## config.mk

```make
export PLATFORM = ihp-sg13g2
export DESIGN_NAME = st_event_logger
export DESIGN_NICKNAME = d
export VERILOG_FILES = /design/src/rtl/st_event_logger.sv
export SDC_FILE = /design/constraint.sdc
export NUM_CORES = 1
export LEC_CHECK = 0
export BUFFER_PORTS_ARGS = -buffer_cell sg13g2_buf_2
export CORE_MARGIN = 17
export CORE_UTILIZATION = 30
export CTS_BUF_LIST = sg13g2_buf_2 sg13g2_buf_4 sg13g2_buf_8
export DETAILED_ROUTE_END_ITERATION = 8
export PLACE_DENSITY = 0.51
export SYNTH_ARGS = -nofsm -noshare
export SYNTH_HDL_FRONTEND = slang
export SYNTH_SLANG_ARGS = --single-unit
```

## constraint.sdc

```tcl
create_clock -name clk -period 1.4 [get_ports clk]
set_input_delay 0.21 -clock clk [delete_from_list [all_inputs] [get_ports clk]]
set_output_delay 0.21 -clock clk [all_outputs]
set_load 0.1 [all_outputs]
```

## src/rtl/st_event_logger.sv

```systemverilog
// st_event_logger: times shoot-through pulses per channel,
// queues {channel,width} records, streams them as UART 8N1.
module st_event_logger #(
  parameter int CHANNELS     = 4,
  parameter int WIDTH_BITS   = 16,
  parameter int FIFO_DEPTH   = 8,
  parameter int CLKS_PER_BIT = 868
) (
  input  logic                clk,
  input  logic                rst_n,
  input  logic [CHANNELS-1:0] det,
  input  logic                clr,
  output logic                tx,
  output logic                overflow,
  output logic                busy
);

  localparam int AW = $clog2(FIFO_DEPTH);
  localparam int RW = 4 + WIDTH_BITS;
  localparam int CW = $clog2(CLKS_PER_BIT + 1);
  localparam logic [CW-1:0] BIT_LAST = CW'(CLKS_PER_BIT - 1);
  localparam logic [WIDTH_BITS-1:0] SAT = '1;

  typedef enum logic [1:0] {
    IDLE,
    START,
    DATA,
    STOP
  } state_t;

  logic [CHANNELS-1:0]   det_q;
  logic [CHANNELS-1:0]   pend;
  logic [CHANNELS-1:0]   fall;
  logic [CHANNELS-1:0]   drop;
  logic [CHANNELS-1:0]   grant;
  logic [WIDTH_BITS-1:0] cnt [CHANNELS];
  logic [WIDTH_BITS-1:0] rec [CHANNELS];

  logic          wr_en;
  logic          rd_en;
  logic [RW-1:0] wr_data;
  logic [RW-1:0] mem [FIFO_DEPTH];
  logic [AW:0]   wp;
  logic [AW:0]   rp;
  logic          full;
  logic          empty;

  state_t        state;
  logic [1:0]    b;
  logic [2:0]    bit_i;
  logic [CW-1:0] clk_cnt;
  logic [RW-1:0] rec_q;
  logic [7:0]    cur_byte;
  logic          bit_end;

  assign fall  = ~det & det_q;
  // a fall only drops when its pend is not draining this cycle
  assign drop  = fall & pend & ~grant;
  assign full  = (wp[AW] != rp[AW]) &&
                 (wp[AW-1:0] == rp[AW-1:0]);
  assign empty = (wp == rp);
  assign rd_en = (state == IDLE) && !empty;
  assign busy  = !empty || (state != IDLE);
  assign bit_end = (clk_cnt == BIT_LAST);

  // fixed-priority pick of the lowest pending channel
  always_comb begin
    grant   = '0;
    wr_en   = 1'b0;
    wr_data = '0;
    for (int i = 0; i < CHANNELS; i++) begin
      if (pend[i] && !full && !wr_en) begin
        grant[i] = 1'b1;
        wr_en    = 1'b1;
        wr_data  = {4'(i), rec[i]};
      end
    end
  end

  // per-channel pulse timing and pending record capture
  always_ff @(posedge clk or negedge rst_n) begin
    if (!rst_n) begin
      det_q <= '0;
      pend  <= '0;
      for (int i = 0; i < CHANNELS; i++) begin
        cnt[i] <= '0;
        rec[i] <= '0;
      end
    end else begin
      det_q <= det;
      for (int i = 0; i < CHANNELS; i++) begin
        if (det[i] && !det_q[i])
          cnt[i] <= WIDTH_BITS'(1);
        else if (det[i] && cnt[i] != SAT)
          cnt[i] <= cnt[i] + WIDTH_BITS'(1);
        if (fall[i] && !drop[i]) begin
          rec[i]  <= cnt[i];
          pend[i] <= 1'b1;
        end else if (grant[i]) begin
          pend[i] <= 1'b0;
        end
      end
    end
  end

  // sticky drop flag; a new drop beats clr
  always_ff @(posedge clk or negedge rst_n) begin
    if (!rst_n)
      overflow <= 1'b0;
    else if (|drop)
      overflow <= 1'b1;
    else if (clr)
      overflow <= 1'b0;
  end

  // record storage, no reset needed
  always_ff @(posedge clk) begin
    if (wr_en)
      mem[wp[AW-1:0]] <= wr_data;
  end

  // FIFO pointers with wrap bit
  always_ff @(posedge clk or negedge rst_n) begin
    if (!rst_n) begin
      wp <= '0;
      rp <= '0;
    end else begin
      if (wr_en)
        wp <= wp + 1'b1;
      if (rd_en)
        rp <= rp + 1'b1;
    end
  end

  // byte select for the record being sent
  always_comb begin
    unique case (b)
      2'd0:    cur_byte = {4'hA, rec_q[RW-1 -: 4]};
      2'd1:    cur_byte = rec_q[WIDTH_BITS-1 -: 8];
      default: cur_byte = rec_q[7:0];
    endcase
  end

  // UART framer: three 8N1 bytes per record, tx registered
  always_ff @(posedge clk or negedge rst_n) begin
    if (!rst_n) begin
      state   <= IDLE;
      tx      <= 1'b1;
      b       <= '0;
      bit_i   <= '0;
      clk_cnt <= '0;
      rec_q   <= '0;
    end else begin
      unique case (state)
        IDLE: begin
          clk_cnt <= '0;
          tx      <= 1'b1;
          if (!empty) begin
            rec_q <= mem[rp[AW-1:0]];
            b     <= '0;
            tx    <= 1'b0;
            state <= START;
          end
        end
        START: begin
          if (bit_end) begin
            clk_cnt <= '0;
            bit_i   <= '0;
            tx      <= cur_byte[0];
            state   <= DATA;
          end else begin
            clk_cnt <= clk_cnt + CW'(1);
          end
        end
        DATA: begin
          if (bit_end) begin
            clk_cnt <= '0;
            if (bit_i == 3'd7) begin
              tx    <= 1'b1;
              state <= STOP;
            end else begin
              bit_i <= bit_i + 3'd1;
              tx    <= cur_byte[3'(bit_i + 3'd1)];
            end
          end else begin
            clk_cnt <= clk_cnt + CW'(1);
          end
        end
        STOP: begin
          if (bit_end) begin
            clk_cnt <= '0;
            if (b != 2'd2) begin
              b     <= b + 2'd1;
              tx    <= 1'b0;
              state <= START;
            end else begin
              tx    <= 1'b1;
              state <= IDLE;
            end
          end else begin
            clk_cnt <= clk_cnt + CW'(1);
          end
        end
        default: state <= IDLE;
      endcase
    end
  end

endmodule
```

Yosys cells after proc, flatten, opt, wreduce, memory -nomap -nowiden
Memories as Yosys holds them, arrays and structs flattened. A register that Yosys moved wholly into a read port is not among the register bits.
Cells that the tools add are included.
{ "op_classes": {"bitwise_logic": 6, "addsub": 9, "mux": 58, "eq_ne": 21, "magnitude_cmp": 1, "n_reduce_logical": 57} }
{ "op_table": {"columns": ["op", "count"], "rows": [
  ["$mux 16", 9],
  ["$add 16x1->16 const B", 4],
  ["$ne 16x16->1 const B", 4],
  ["$mux 20", 2],
  ["$mux 1", 27],
  ["$reduce_bool 2->1", 12],
  ["$logic_and 1x1->1", 21],
  ["$pmux 10 s2", 1],
  ["$mux 17", 1],
  ["$mux 2", 8],
  ["$ne 2x2->1 const B", 8],
  ["$pmux 8 s2", 1],
  ["$logic_not 1->1", 14],
  ["$and 4x4->4", 3],
  ["$add 10x1->10 const B", 1],
  ["$eq 10x10->1 const B", 1],
  ["$mux 10", 1],
  ["$mux 3", 3],
  ["$add 4x1->4 const B", 2],
  ["$not 4->4", 2],
  ["$pmux 2 s4", 1],
  ["$reduce_and 4->1", 2],
  ["$pmux 3 s2", 1],
  ["$reduce_and 5->1", 1],
  ["19 further kinds", 22]
]} }
{ "totals": {"inputBits": 7, "mem_count": 1, "word_cells": 174, "register_bits": 163, "out_inout_bits": 3, "ramBits": 160} }
{ "mem_list": {"columns": ["name", "depth", "word_bits", "rd", "rd_ports_with_merged_regs", "wr", "line_no", "text"], "rows": [
  ["mem", 8, 20, 1, 1, 1, "42", "logic [RW-1:0] mem [FIFO_DEPTH];"]
]} }

Logic depth before layout (Yosys ltp)
Gate-level depths: netlist of run 1.
{ "logic_depth": {"word_depth": 19, "ltp_mapped": 9, "ltp_nobuf": 5} }

Least setup slack after synthesis of run 1
Ideal clock, no wire load.
{ "synth_timing": {"path_kind": "register -> register", "start": "register rp[2]", "end": "register tx", "setup_ns": 0.132, "path_stages_with_launch": 8, "path_buffers": 2, "slack_ns": 0.011, "arrival_ns": 1.257, "path_cell_list": "dfrbpq_1 > buf_4 > xnor2_1 > and4_1 > buf_1 > nand2_1 > o21ai_1 > a221oi_1"} }
{ "synth_via": {"elab_chain_len": 3} }
{ "synth_lines": {"columns": ["item", "line_no", "text"], "rows": [
  ["start, declared", "44", "logic [AW:0] rp;"],
  ["start signal, assigned", "131", "rp <= rp + 1'b1;"],
  ["$eq 4x4->1", "61", "assign empty = (wp == rp);"],
  ["$mux 1", "158", "if (!empty) begin"],
  ["$pmux 1 s4", "154", "unique case (state)"],
  ["end signal, assigned", "169", "tx <= cur_byte[0];"],
  ["end signal, assigned", "183", "tx <= cur_byte[3'(bit_i + 3'd1)];"],
  ["end, declared", "13", "output logic tx,"]
]} }
No other way between the ends.
A chain may end at the register's enable or synchronous reset.

Worst setup path after layout of run 1
{ "layout_timing": {"start": "register rp[1]", "end": "memory mem[6][16] (netlist name)"} }
{ "layout_via": {"elab_chain_len": 16} }
{ "layout_lines": {"columns": ["item", "line_no", "text"], "rows": [
  ["$eq 3x3->1 (*)", "60", "(wp[AW-1:0] == rp[AW-1:0]);"],
  ["$logic_and 1x1->1 (*)", "59", "assign full = (wp[AW] != rp[AW]) &&"],
  ["$logic_not 1->1 (*)", "72", "if (pend[i] && !full && !wr_en) begin"],
  ["$logic_and 1x1->1", "72", null],
  ["$mux 1", "72", null],
  ["$logic_not 1->1", "72", null],
  ["$logic_and 1x1->1", "72", null],
  ["$mux 1", "72", null],
  ["$logic_not 1->1", "72", null],
  ["$logic_and 1x1->1", "72", null],
  ["$mux 1", "72", null],
  ["$logic_not 1->1", "72", null],
  ["$logic_and 1x1->1", "72", null],
  ["$mux 1", "72", null],
  ["$mux 1", "118", "if (wr_en)"],
  ["$mux 1 (implied by the code)", "119", "mem[wp[AW-1:0]] <= wr_data;"],
  ["end, declared", "42", null]
]} }
Every way passes the cells marked *; elsewhere a longest branch is shown, timed or not.

==> results.tsv, run 1 <==
stage	metric	value	unit
setup_path	cpLargestDelayFamily	buffers and inverters	
final_layout	nets	1845	
power	ir_drop	37100	uV
final_layout	stdcell_count	1845	
clocking	cts_max_level	3	
timing	maxClockFrequency	0.726	GHz
timing	slew_viol_final	0	
placed_design	place_area	30500	sq um
global_routing	grt_pass1_wl	79.4	mm
timing	rsz0062_at_grt	yes	
run	cap_violations	0	
setup_path	r2r_start	rp[1]$_DFFE_PN0P_	
logic_synthesis	yosysMostFrequentCell	dfrbpq_1	
logic_synthesis	synth_warnings	1	
floorplanning	die_w	343	um
clocking	clk_latency	310	ps
timing	finalClockSkew	12.3	ps
clocking	clk_pin_slew	30	ps
floorplanning	rows	81	
floorplanning	die_h	343	um
setup_path	cp.required	1580	ps
power	power_switching	5.17	mW
logic_synthesis	yosysTopAreaCell	dfrbpq_1	
final_layout	area_delta_synth_final	13.0	%
placed_design	io_buffers	9	
floorplanning	ios	10	
global_routing	first_global_vias	11900	
placed_design	dpl.cell_count	1748	
routing	drcViolationCount	0	
power	power_frac_comb	0.160	
routing	firstDrtPassIters	5	
placed_design	place_congestion	0.445	
power	netSwitchingFraction	0.204	
logic_synthesis	ys_seq_area_frac	0.555	
setup_path	cpMostUsedCell	buf_2	
logic_synthesis	synthesis.instances	1518	
timing	drv_fanout	0	
routing	vias	11400	
power	p_int	20.2	mW
clocking	clk_path_buf_depth	3	
logic_synthesis	netlist_area	28700	sq um
final_layout	finish.instance_area	32400	sq um
routing	ant_nets	0	
timing	period_needed	1380	ps
global_routing	grt_usage	0.0559	
setup_path	cp.arrival	1560	ps
floorplanning	tap_cells	0	
power	power.leakage	4050	nW
clocking	cts_num_sinks	325	
logic_synthesis	syn_area_per_cell	18.9	sq um
routing	wirelength	51.2	mm
global_routing	antenna_found_initial	0	
status	status	finished, final reports clean	
hold_path	hold_class	in2reg	
floorplanning	core-area	94500	sq um
timing	worst_slew_pin_slew	358	ps
global_routing	grt_max_degree	9	
floorplanning	die-area	118000	sq um
setup_path	max_stage_delay	210	ps
timing	finalSetupViolations	0	
clocking	cts_root_buffer	buf_8	
clocking	cts_tree	done	
placed_design	dp_hpwl	38.5	mm
routing	vias_per_cell	6.17	
routing	wl_metal3	22.9	mm
routing	drtIter0Drc	472	
setup_path	path_class	reg2reg	
setup_path	crit_fanout	7	
logic_synthesis	yosys.area.top_type_share	0.555	
timing	post-route-period-util	0.984	
clocking	cts_buffers	50	
timing	slew_headroom	0.857	
global_routing	grt_overflow	0	
final_layout	antenna_cells	0	
setup_path	worst-path-buf-inv	6	
final_layout	layout-drive-gt1-share	0.111	
floorplanning	start_util	0.304	
logic_synthesis	ys_ff_latch	325	
routing	metal2Wirelength	27.2	mm
hold_path	min_from	det[3]	
logic_synthesis	yosys-top-cells-area	dfrbpq_1 55%, o21ai_1 6.2%, mux2_1 5.7%	
routing	wl_metal4	1.05	mm
logic_synthesis	synth_common_cells	325 x dfrbpq_1, 204 x nand2_1, 197 x o21ai_1, 90 x mux2_1, 70 x buf_2	
setup_path	crit_start	rp[1]$_DFFE_PN0P_	
logic_synthesis	synth_cell_types	38	
power	powerDensity	782	nW/um^2
setup_path	worstPathCellList	xnor2_1 > buf_1 > nand4_1 > buf_2 > buf_2 > nand4_1 > buf_2 > buf_8 > buf_1 > mux2_1	
power	power_frac_clock	0.211	
timing	hold_viol	0	
setup_path	worst_path_max_delay_cell	dfrbpq_2	
setup_path	worstSetupEndpointType	flop	
logic_synthesis	synthFlopType	dfrbpq_1	
setup_path	cp-start-kind	flop	
routing	wire_per_inst	27.7	um
power	seqPwrFrac	0.629	
-- worst paths after layout --
check / end / slack (ps) / depth (start not counted)
worst max-delay path: mem[6][16]$_DFFE_PP_ / 20 / 10
worst min-delay path: det_q[3]$_DFF_PN0_ / 50 / 1
worst max register to register: mem[6][16]$_DFFE_PP_ / 20 / 10
worst min register to register: mem[1][2]$_DFFE_PP_ / 280 / 2
max in group asynchronous: cnt[22]$_DFFE_PN0P_ / 740 / 3
min in group asynchronous: cnt[32]$_DFFE_PN0P_ / 180 / 1
-- logic make-up after synthesis --
family                    synth area share
buffers and inverters               0.0639
AOI/OAI and AO/OA                    0.119
DFF                                  0.555
muxes                                0.105
other                             0.000253
xor gates and xnor gates            0.0116
and+or+nand+nor                      0.145
-- power by group through the flow --
stage / registers, mW / logic [mW] / clock network (mW)
global route: 16.1 / 4.49 / 5.81
CTS: 16.0 / 3.76 / 5.48
detailed placement: 16.1 / 3.71 / 0
global placement: 16.1 / 3.66 / 0
finish: 16.0 / 4.04 / 5.36
floorplan: 15.8 / 2.70 / 0
-- state kept, by name, indices dropped and copies added (netlist names) --
register / cells
tx: 1
overflow: 1
rec: 64
cnt: 64
state: 2
det_q: 4
bit_i: 3
rec_q: 18
mem: 144
b: 2
pend: 4
rp: 4
wp: 4
clk_cnt: 10
-- worst register-to-register path, stage by stage (launching register included) --
cell and delay, ps:
dfrbpq_2 210, xnor2_1 100, buf_1 110, nand4_1 130, buf_2 140, buf_2 90
nand4_1 40, buf_2 110, buf_8 90, buf_1 80, mux2_1 150
-- per-layer routing --
layer   share of wire  vias to the layer above  track usage
Metal5              0                        -            0
Metal4          0.021                        0      0.00154
Metal3           0.45                      154       0.0932
Metal2           0.53                     5159        0.133
Metal1              -                     6074            -
-- timing repair --
item                       CTS  global route
pin swaps                    3             8
setup buffers                3            36
setup endpoints to repair   18           159
gates resized for setup      5            63
hold endpoints to repair     1             0
gates cloned                 0             0
hold buffers                 1             0
-- area by class of cell --
cell class	instances	area (sq um)
Fill cell	5999	62100
Sequential cell	325	15900
Multi-Input combinational cell	977	11000
Timing Repair Buffer	275	2780
Clock buffer	57	1340
Tie cell	144	1050
Inverter	65	356
Clock inverter	2	12.7
-- per-stage QoR --
stage	TNS, ps	hold WS [ps]	utilization	setup WS [ps]	total power, mW
floorplan	0	242	-	11.1	18.5
global placement	0	271	0.323	5.80	19.7
detailed placement	0	276	0.323	0.995	19.8
CTS	0	8.20	0.338	0.120	25.2
global route	-307	3.92	0.343	-42.3	26.4
finish	0	49.1	0.343	22.4	25.4
-- cells in the final DEF, fill, tap and decap left out, types with 6 or more instances in the layout --
master,n
buf_1,163
nand3_1,41
xor2_1,9
nand2_1,203
nand2b_1,11
tiehi,144
xnor2_1,14
a21o_2,6
nor3_1,18
mux2_1,90
nor2_1,57
a21oi_1,62
nor4_1,7
mux4_1,36
buf_8,83
nor3_2,7
dfrbpq_2,9
dfrbpq_1,316
a21o_1,22
nand3b_1,7
buf_2,60
nor2b_1,7
a22oi_1,53
inv_1,65
or2_1,27
or3_1,7
and2_1,32
buf_4,23
a221oi_1,7
o21ai_1,197
nand4_1,30
(Power assumes the default switching activity.)
==> run 2: changes to the inputs <==
PLACE_DENSITY = 0.46   (was 0.51)
==> run 2 against run 1 <==
  * Sequential power about the same
  * Wire length is 7.5% higher
  * Global-route usage up 0.50 points
  * Flip-flop and latch count unchanged
  * Non-clock buffer count fell by 6
  * Highest routed layer is now Metal5
  * Maximum frequency is 1.4% lower
  * Critical path type unchanged
  * Register-to-register slack got worse by 20 ps
==> results.tsv, run 2 (synthesis gave the netlist of run 1 again) <==
stage	metric	value	unit	change
hold_path	min_from	det[0]		
routing	wire_per_inst	29.9	um	+7.8%
clocking	cts_buffers	50		unchanged
clocking	clk_pin_slew	40	ps	about the same
final_layout	nets	1839		-0.33%
timing	maxClockFrequency	0.716	GHz	-1.4%
setup_path	cp-start-kind	flop		
routing	vias	11400		-0.044%
final_layout	layout-drive-gt1-share	0.105		-0.00616
routing	drcViolationCount	0		unchanged
timing	finalSetupViolations	0		unchanged
setup_path	crit_fanout	3		-4
floorplanning	die-area	118000	sq um	unchanged
global_routing	first_global_vias	12100		+2.2%
timing	slew_viol_final	0		unchanged
floorplanning	tap_cells	0		unchanged
power	ir_drop	23200	uV	-37%
placed_design	place_ws	-91.6	ps	-92.5 ps
final_layout	layout_commonest_cell	dfrbpq_1		
hold_path	min_path_cells	2		+1
timing	post-route-period-util	0.998		+0.0140
timing	drv_fanout	0		unchanged
clocking	cts_tree	done		
setup_path	worstSetupEndpointType	flop		
clocking	clk_path_buf_depth	3		unchanged
timing	final.setup.tns	0	ps	unchanged
setup_path	cp.arrival	1570	ps	about the same
timing	worst_slack	2.89	ps	-19.5 ps
floorplanning	ios	10		unchanged
final_layout	mostFrequentLayoutCells	322 x dfrbpq_1, 203 x nand2_1, 197 x o21ai_1, 165 x buf_1, 144 x tiehi		
timing	finalClockSkew	6.07	ps	-6.27 ps
routing	drtIter0Drc	449		-4.9%
global_routing	grt_usage	0.0609		+0.00500
timing	hold_viol	0		unchanged
global_routing	grt_pass1_wl	84.5	mm	+6.4%
final_layout	largest_reg_flops	144		unchanged
setup_path	reg2reg_depth	12		+2
global_routing	antenna_found_initial	0		unchanged
final_layout	antenna_cells	0		unchanged
setup_path	worst_path_max_delay_cell	and4_2		
setup_path	max_stage_delay	210	ps	about the same
final_layout	area_delta_synth_final	13.2	%	
routing	firstDrtPassIters	4		-1
floorplanning	core-area	94500	sq um	unchanged
placed_design	dp_hpwl	41.1	mm	+6.5%
setup_path	cpMostUsedCell	buf_1		
setup_path	path_class	reg2reg		
setup_path	cp.required	1570	ps	about the same
status	status	finished, final reports clean		
setup_path	reg2reg_to	tx$_DFFE_PN1P_		
placed_design	io_buffers	9		unchanged
timing	period_needed	1400	ps	+19.5 ps
final_layout	num-fill-cells	6021		+0.37%
floorplanning	die_h	343	um	unchanged
clocking	clk_latency	310	ps	about the same
floorplanning	die_w	343	um	unchanged
clocking	cts_num_sinks	325		unchanged
routing	wirelength	55.0	mm	+7.5%
routing	vias_per_cell	6.19		+0.28%
placed_design	place_congestion	0.444		about the same
run	cap_violations	0		unchanged
timing	rsz0062_at_grt	yes		
hold_path	holdPathEnd	cnt[61]$_DFFE_PN0P_		
hold_path	hold_class	in2reg		
timing	slew_headroom	0.864		+0.00701
setup_path	rrSetupSlack	3	ps	-20 ps
power	power.leakage	4030	nW	-0.27%
clocking	cts_root_buffer	buf_8		
setup_path	worstPathCellList	xnor2_1 > buf_2 > and4_2 > nand2_2 > buf_1 > buf_1 > buf_1 > buf_1 > buf_1 > buf_1 > o21ai_1 > a221oi_1		
global_routing	grt_max_degree	9		unchanged
final_layout	multi_input_area	11000	sq um	+0.18%
routing	ant_nets	0		unchanged
clocking	cts_max_level	3		unchanged
power	powerDensity	786	nW/um^2	+0.61%
floorplanning	start_util	0.304		unchanged
final_layout	regArea	15900	sq um	about the same
setup_path	crit_start	rp[0]$_DFFE_PN0P_		
global_routing	grt_overflow	0		unchanged
setup_path	r2r_start	rp[0]$_DFFE_PN0P_		
floorplanning	rows	81		unchanged
timing	worst_slew_pin_slew	340	ps	-17.6 ps
final_layout	fin_util	0.344		+0.000615
-- run 2: cell types whose count changed in the layout (fill, tap and decap cells not counted), sizes merged --
| cell | before | now |
|---|---|---|
| dlygate4sd3 | 1 | 2 |
| buf | 331 | 324 |
-- run 2: critical path, delay by kind of cell, from the launching register on --
family / cells / cell delay (ps)
xor+xnor: 1 / 110
buf+inv: 7 / 530
simple gates: 2 / 320
flops: 1 / 200
compound gates: 2 / 90
-- run 2: where the power goes --
part	switching [mW]	internal, mW
sequential	0.745	15.2
clock	2.41	3.00
combinational	2.16	2.02
total	5.31	20.2
-- run 2: worst max path at each step --
stage / to / cells after the start
after CTS: busy / 5
after global routing: busy / 5
after floorplan: tx$_DFFE_PN1P_ / 7
after global placement: rec_q[9]$_DFFE_PN0P_ / 6
after detailed placement: rec_q[9]$_DFFE_PN0P_ / 6
final: tx$_DFFE_PN1P_ / 12
-- run 2: routing by layer --
metal | wire (um) | GRT usage | share of wire
Metal4 | 983 | 0.000823 | 0.018
Metal2 | 29200 | 0.145 | 0.53
Metal3 | 24800 | 0.102 | 0.45
Metal5 | 50 | 0 | 0.00091
-- run 2: cell type report --
type / instances / share of cell area
Inverter: 65 / 0.0109
Clock buffer: 57 / 0.0414
Timing Repair Buffer: 269 / 0.0871
Sequential cell: 325 / 0.490
Multi-Input combinational cell: 977 / 0.338
Tie cell: 144 / 0.0322
Clock inverter: 2 / 0.000391
-- run 2: stage by stage --
| step | cell area (sq um) | power [mW] | std cells | hold WS [ps] |
|---|---|---|---|---|
| after floorplan | 29700 | 18.5 | 1661 | 242 |
| after global placement | 30800 | 20.2 | 1759 | 272 |
| after detailed placement | 30800 | 20.2 | 1759 | 277 |
| after CTS | 32200 | 25.7 | 1820 | 49.8 |
| after global routing | 32500 | 26.7 | 1839 | 48.8 |
| final | 32500 | 25.6 | 1839 | 101 |
-- run 2: timing repair --
action / CTS / global route
resized for setup: 7 / 36
pin swaps: 0 / 13
endpoints found under the setup margin: 35 / 152
hold endpoints to repair: 2 / 0
hold buffers: 2 / 0
setup buffers: 0 / 19
==> run 3: changes to the inputs <==
SETUP_SLACK_MARGIN = 0.02   (was unset)
==> run 3 against run 2 <==
  * Core utilization increased by 1.3 points
  * Count of clock-buffer cells in the layout up 1
  * Sequential share of layout area down 1.8 points
  * Sequential power barely moved
  * Flip-flop and latch count is the same
  * Largest power group unchanged
  * Global-route usage down 0.25 points
  * Critical endpoint is now mem[2][17]$_DFFE_PP_
  * Die area unchanged
  * Final area is 3.8% higher
  * Highest routed layer is now Metal4
  * Maximum frequency shrank 3.4%
  * The flow now finishes with violations (negative setup slack)
  * Power is 4.4% higher
  * Largest cell class unchanged
==> results.tsv, run 3 (synthesis gave the netlist of run 1 again) <==
stage	metric	value	unit	change
floorplanning	start_util	0.304		unchanged
clocking	clk_path_buf_depth	3		unchanged
final_layout	multi_input_area	11100	sq um	+1.4%
status	violations	negative setup slack		
power	netSwitchingFraction	0.206		-0.00198
setup_path	crit_path_end	mem[2][17]$_DFFE_PP_		
final_layout	nets	1870		+1.7%
timing	period_needed	1450	ps	+49.0 ps
placed_design	place_ws	-118	ps	-26.3 ps
global_routing	grt_overflow	0		unchanged
final_layout	largest_reg_flops	144		unchanged
clocking	cts_tree	done		
clocking	cts_root_buffer	buf_8		
timing	post-route-period-util	1.03		+0.0350
clocking	cts_num_sinks	325		unchanged
placed_design	place_area	30600	sq um	-0.65%
placed_design	io_buffers	9		unchanged
setup_path	reg2reg_depth	11		-1
final_layout	mostFrequentLayoutCells	323 x dfrbpq_1, 197 x o21ai_1, 161 x nand2_1, 144 x tiehi, 143 x buf_1		
final_layout	antenna_cells	0		unchanged
clocking	clk_pin_slew	40	ps	about the same
placed_design	dp_hpwl	39.9	mm	-2.8%
timing	worst_slew_pin_slew	361	ps	+20.6 ps
routing	ant_nets	0		unchanged
timing	finalClockSkew	10.6	ps	+4.53 ps
status	status	complete, but fails checks		
final_layout	stdcell_count	1869		+1.6%
global_routing	grt_pass1_wl	80.9	mm	-4.2%
power	powerDensity	791	nW/um^2	+0.55%
final_layout	num-fill-cells	5949		-1.2%
power	power_frac_clock	0.204		-0.008
setup_path	cp-start-kind	flop		
floorplanning	core-area	94500	sq um	unchanged
global_routing	antenna_found_initial	0		unchanged
floorplanning	die_h	343	um	unchanged
power	power.leakage	3990	nW	-1.1%
global_routing	grt_max_degree	9		unchanged
floorplanning	tap_cells	0		unchanged
routing	wire_per_inst	28.7	um	-4.0%
routing	drtIter0Drc	409		-8.9%
setup_path	r2r_start	rp[1]$_DFFE_PN0P_		
timing	slew_headroom	0.856		-0.00822
clocking	clk_latency	320	ps	about the same
power	seqPwrFrac	0.598		-0.027
setup_path	rrSetupSlack	-50	ps	-50 ps
clocking	cts_max_level	3		unchanged
power	power_frac_comb	0.198		+0.034
timing	drv_fanout	0		unchanged
final_layout	regArea	15900	sq um	about the same
placed_design	dpl.cell_count	1750		-0.51%
setup_path	path_class	reg2reg		
timing	rsz0062_at_grt	yes		
power	ir_drop	11700	uV	-50%
timing	hold_viol	0		unchanged
setup_path	crit_start	rp[1]$_DFFE_PN0P_		
power	p_int	21.2	mW	+4.7%
floorplanning	ios	10		unchanged
final_layout	layout_commonest_cell	dfrbpq_1		
global_routing	first_global_vias	11900		-2.3%
routing	wirelength	53.6	mm	-2.4%
global_routing	grt_usage	0.0584		-0.00249
timing	finalSetupViolations	23		+23
clocking	cts_buffers	50		unchanged
final_layout	layout-drive-gt1-share	0.156		+0.0513
routing	vias_per_cell	6.20		+0.18%
final_layout	finish.instance_area	33700	sq um	+3.8%
setup_path	crit_fanout	8		+5
power	power_switching	5.49	mW	+3.4%
setup_path	reg2reg_to	mem[2][17]$_DFFE_PP_		
timing	slew_viol_final	0		unchanged
timing	maxClockFrequency	0.691	GHz	-3.4%
floorplanning	die-area	118000	sq um	unchanged
placed_design	place_congestion	0.445		+0.18%
setup_path	cp.arrival	1640	ps	+70 ps
floorplanning	rows	81		unchanged
timing	worst_slack	-46.2	ps	-49.0 ps
run	cap_violations	0		unchanged
floorplanning	die_w	343	um	unchanged
hold_path	hold_class	in2reg		
routing	firstDrtPassIters	4		unchanged
final_layout	area_delta_synth_final	17.6	%	
routing	drcViolationCount	0		unchanged
routing	vias	11600		+1.8%
setup_path	cp.required	1590	ps	+20 ps
setup_path	worstSetupEndpointType	flop		
run 3: cell types whose count changed in the layout (fill, tap and decap cells not counted), sizes merged:
cell	change
dlygate4sd3	-1
inv	-2
buf	+33
run 3: power groups by stage:
stage / Sequential, mW / Combinational, mW / Clock [mW]
after detailed placement: 16.1 / 3.88 / 0
final: 15.9 / 5.29 / 5.44
after global routing: 16.1 / 5.78 / 5.91
after global placement: 16.0 / 3.84 / 0
after floorplan: 15.8 / 2.70 / 0
after CTS: 15.9 / 4.08 / 5.57
run 3: through the flow:
stage | utilization | hold WS, ps | power [mW] | TNS [ps]
global route | 0.357 | 71.5 | 27.8 | -6460
detailed placement | 0.324 | 276 | 19.9 | -492
global placement | 0.324 | 271 | 19.9 | -530
floorplan | - | 242 | 18.5 | 0
finish | 0.357 | 124 | 26.7 | -322
CTS | 0.341 | 70.1 | 25.6 | -78.0
run 3: layout make-up:
type,instances,share of cell area
Timing Repair Buffer,300,0.116
Sequential cell,325,0.472
Inverter,65,0.0105
Multi-Input combinational cell,977,0.330
Clock buffer,58,0.0405
Tie cell,144,0.0310
run 3: worst min-delay path by stage:
stage / startpoint / end / slack [ps] / cells after the start
after floorplan: det[0] / det_q[0]$_DFF_PN0_ / 240 / 0
after global placement: mem[6][3]$_DFFE_PP_ / mem[6][3]$_DFFE_PP_ / 270 / 2
after detailed placement: mem[1][8]$_DFFE_PP_ / mem[1][8]$_DFFE_PP_ / 280 / 2
after CTS: det[0] / cnt[62]$_DFFE_PN0P_ / 70 / 2
after global routing: det[1] / cnt[45]$_DFFE_PN0P_ / 70 / 2
final: det[0] / cnt[63]$_DFFE_PN0P_ / 120 / 2
run 3: metal layers:
layer / routed length [um] / vias up / part of all wire / global-route usage
Metal5: 0 / - / 0 / 0
Metal4: 806 / 0 / 0.015 / 0.000680
Metal3: 24100 / 123 / 0.45 / 0.0986
Metal2: 28800 / 5325 / 0.54 / 0.138
Metal1: - / 6141 / - / -
run 3: worst max-delay path: stages (launching register included):
cell,delay [ps]
dfrbpq_2,190
xnor2_1,100
buf_1,90
buf_1,70
buf_1,70
nand4_1,50
buf_4,120
buf_8,80
nand4_1,190
buf_2,150
buf_8,90
mux2_1,120
run 3: what timing repair did:
action,4_1_cts,5_1_grt
gates cloned,0,0
setup buffers,10,50
endpoints found under the setup margin,63,206
hold buffers,1,0
gates resized for setup,35,185
hold endpoints to repair,1,0
pin swaps,4,15
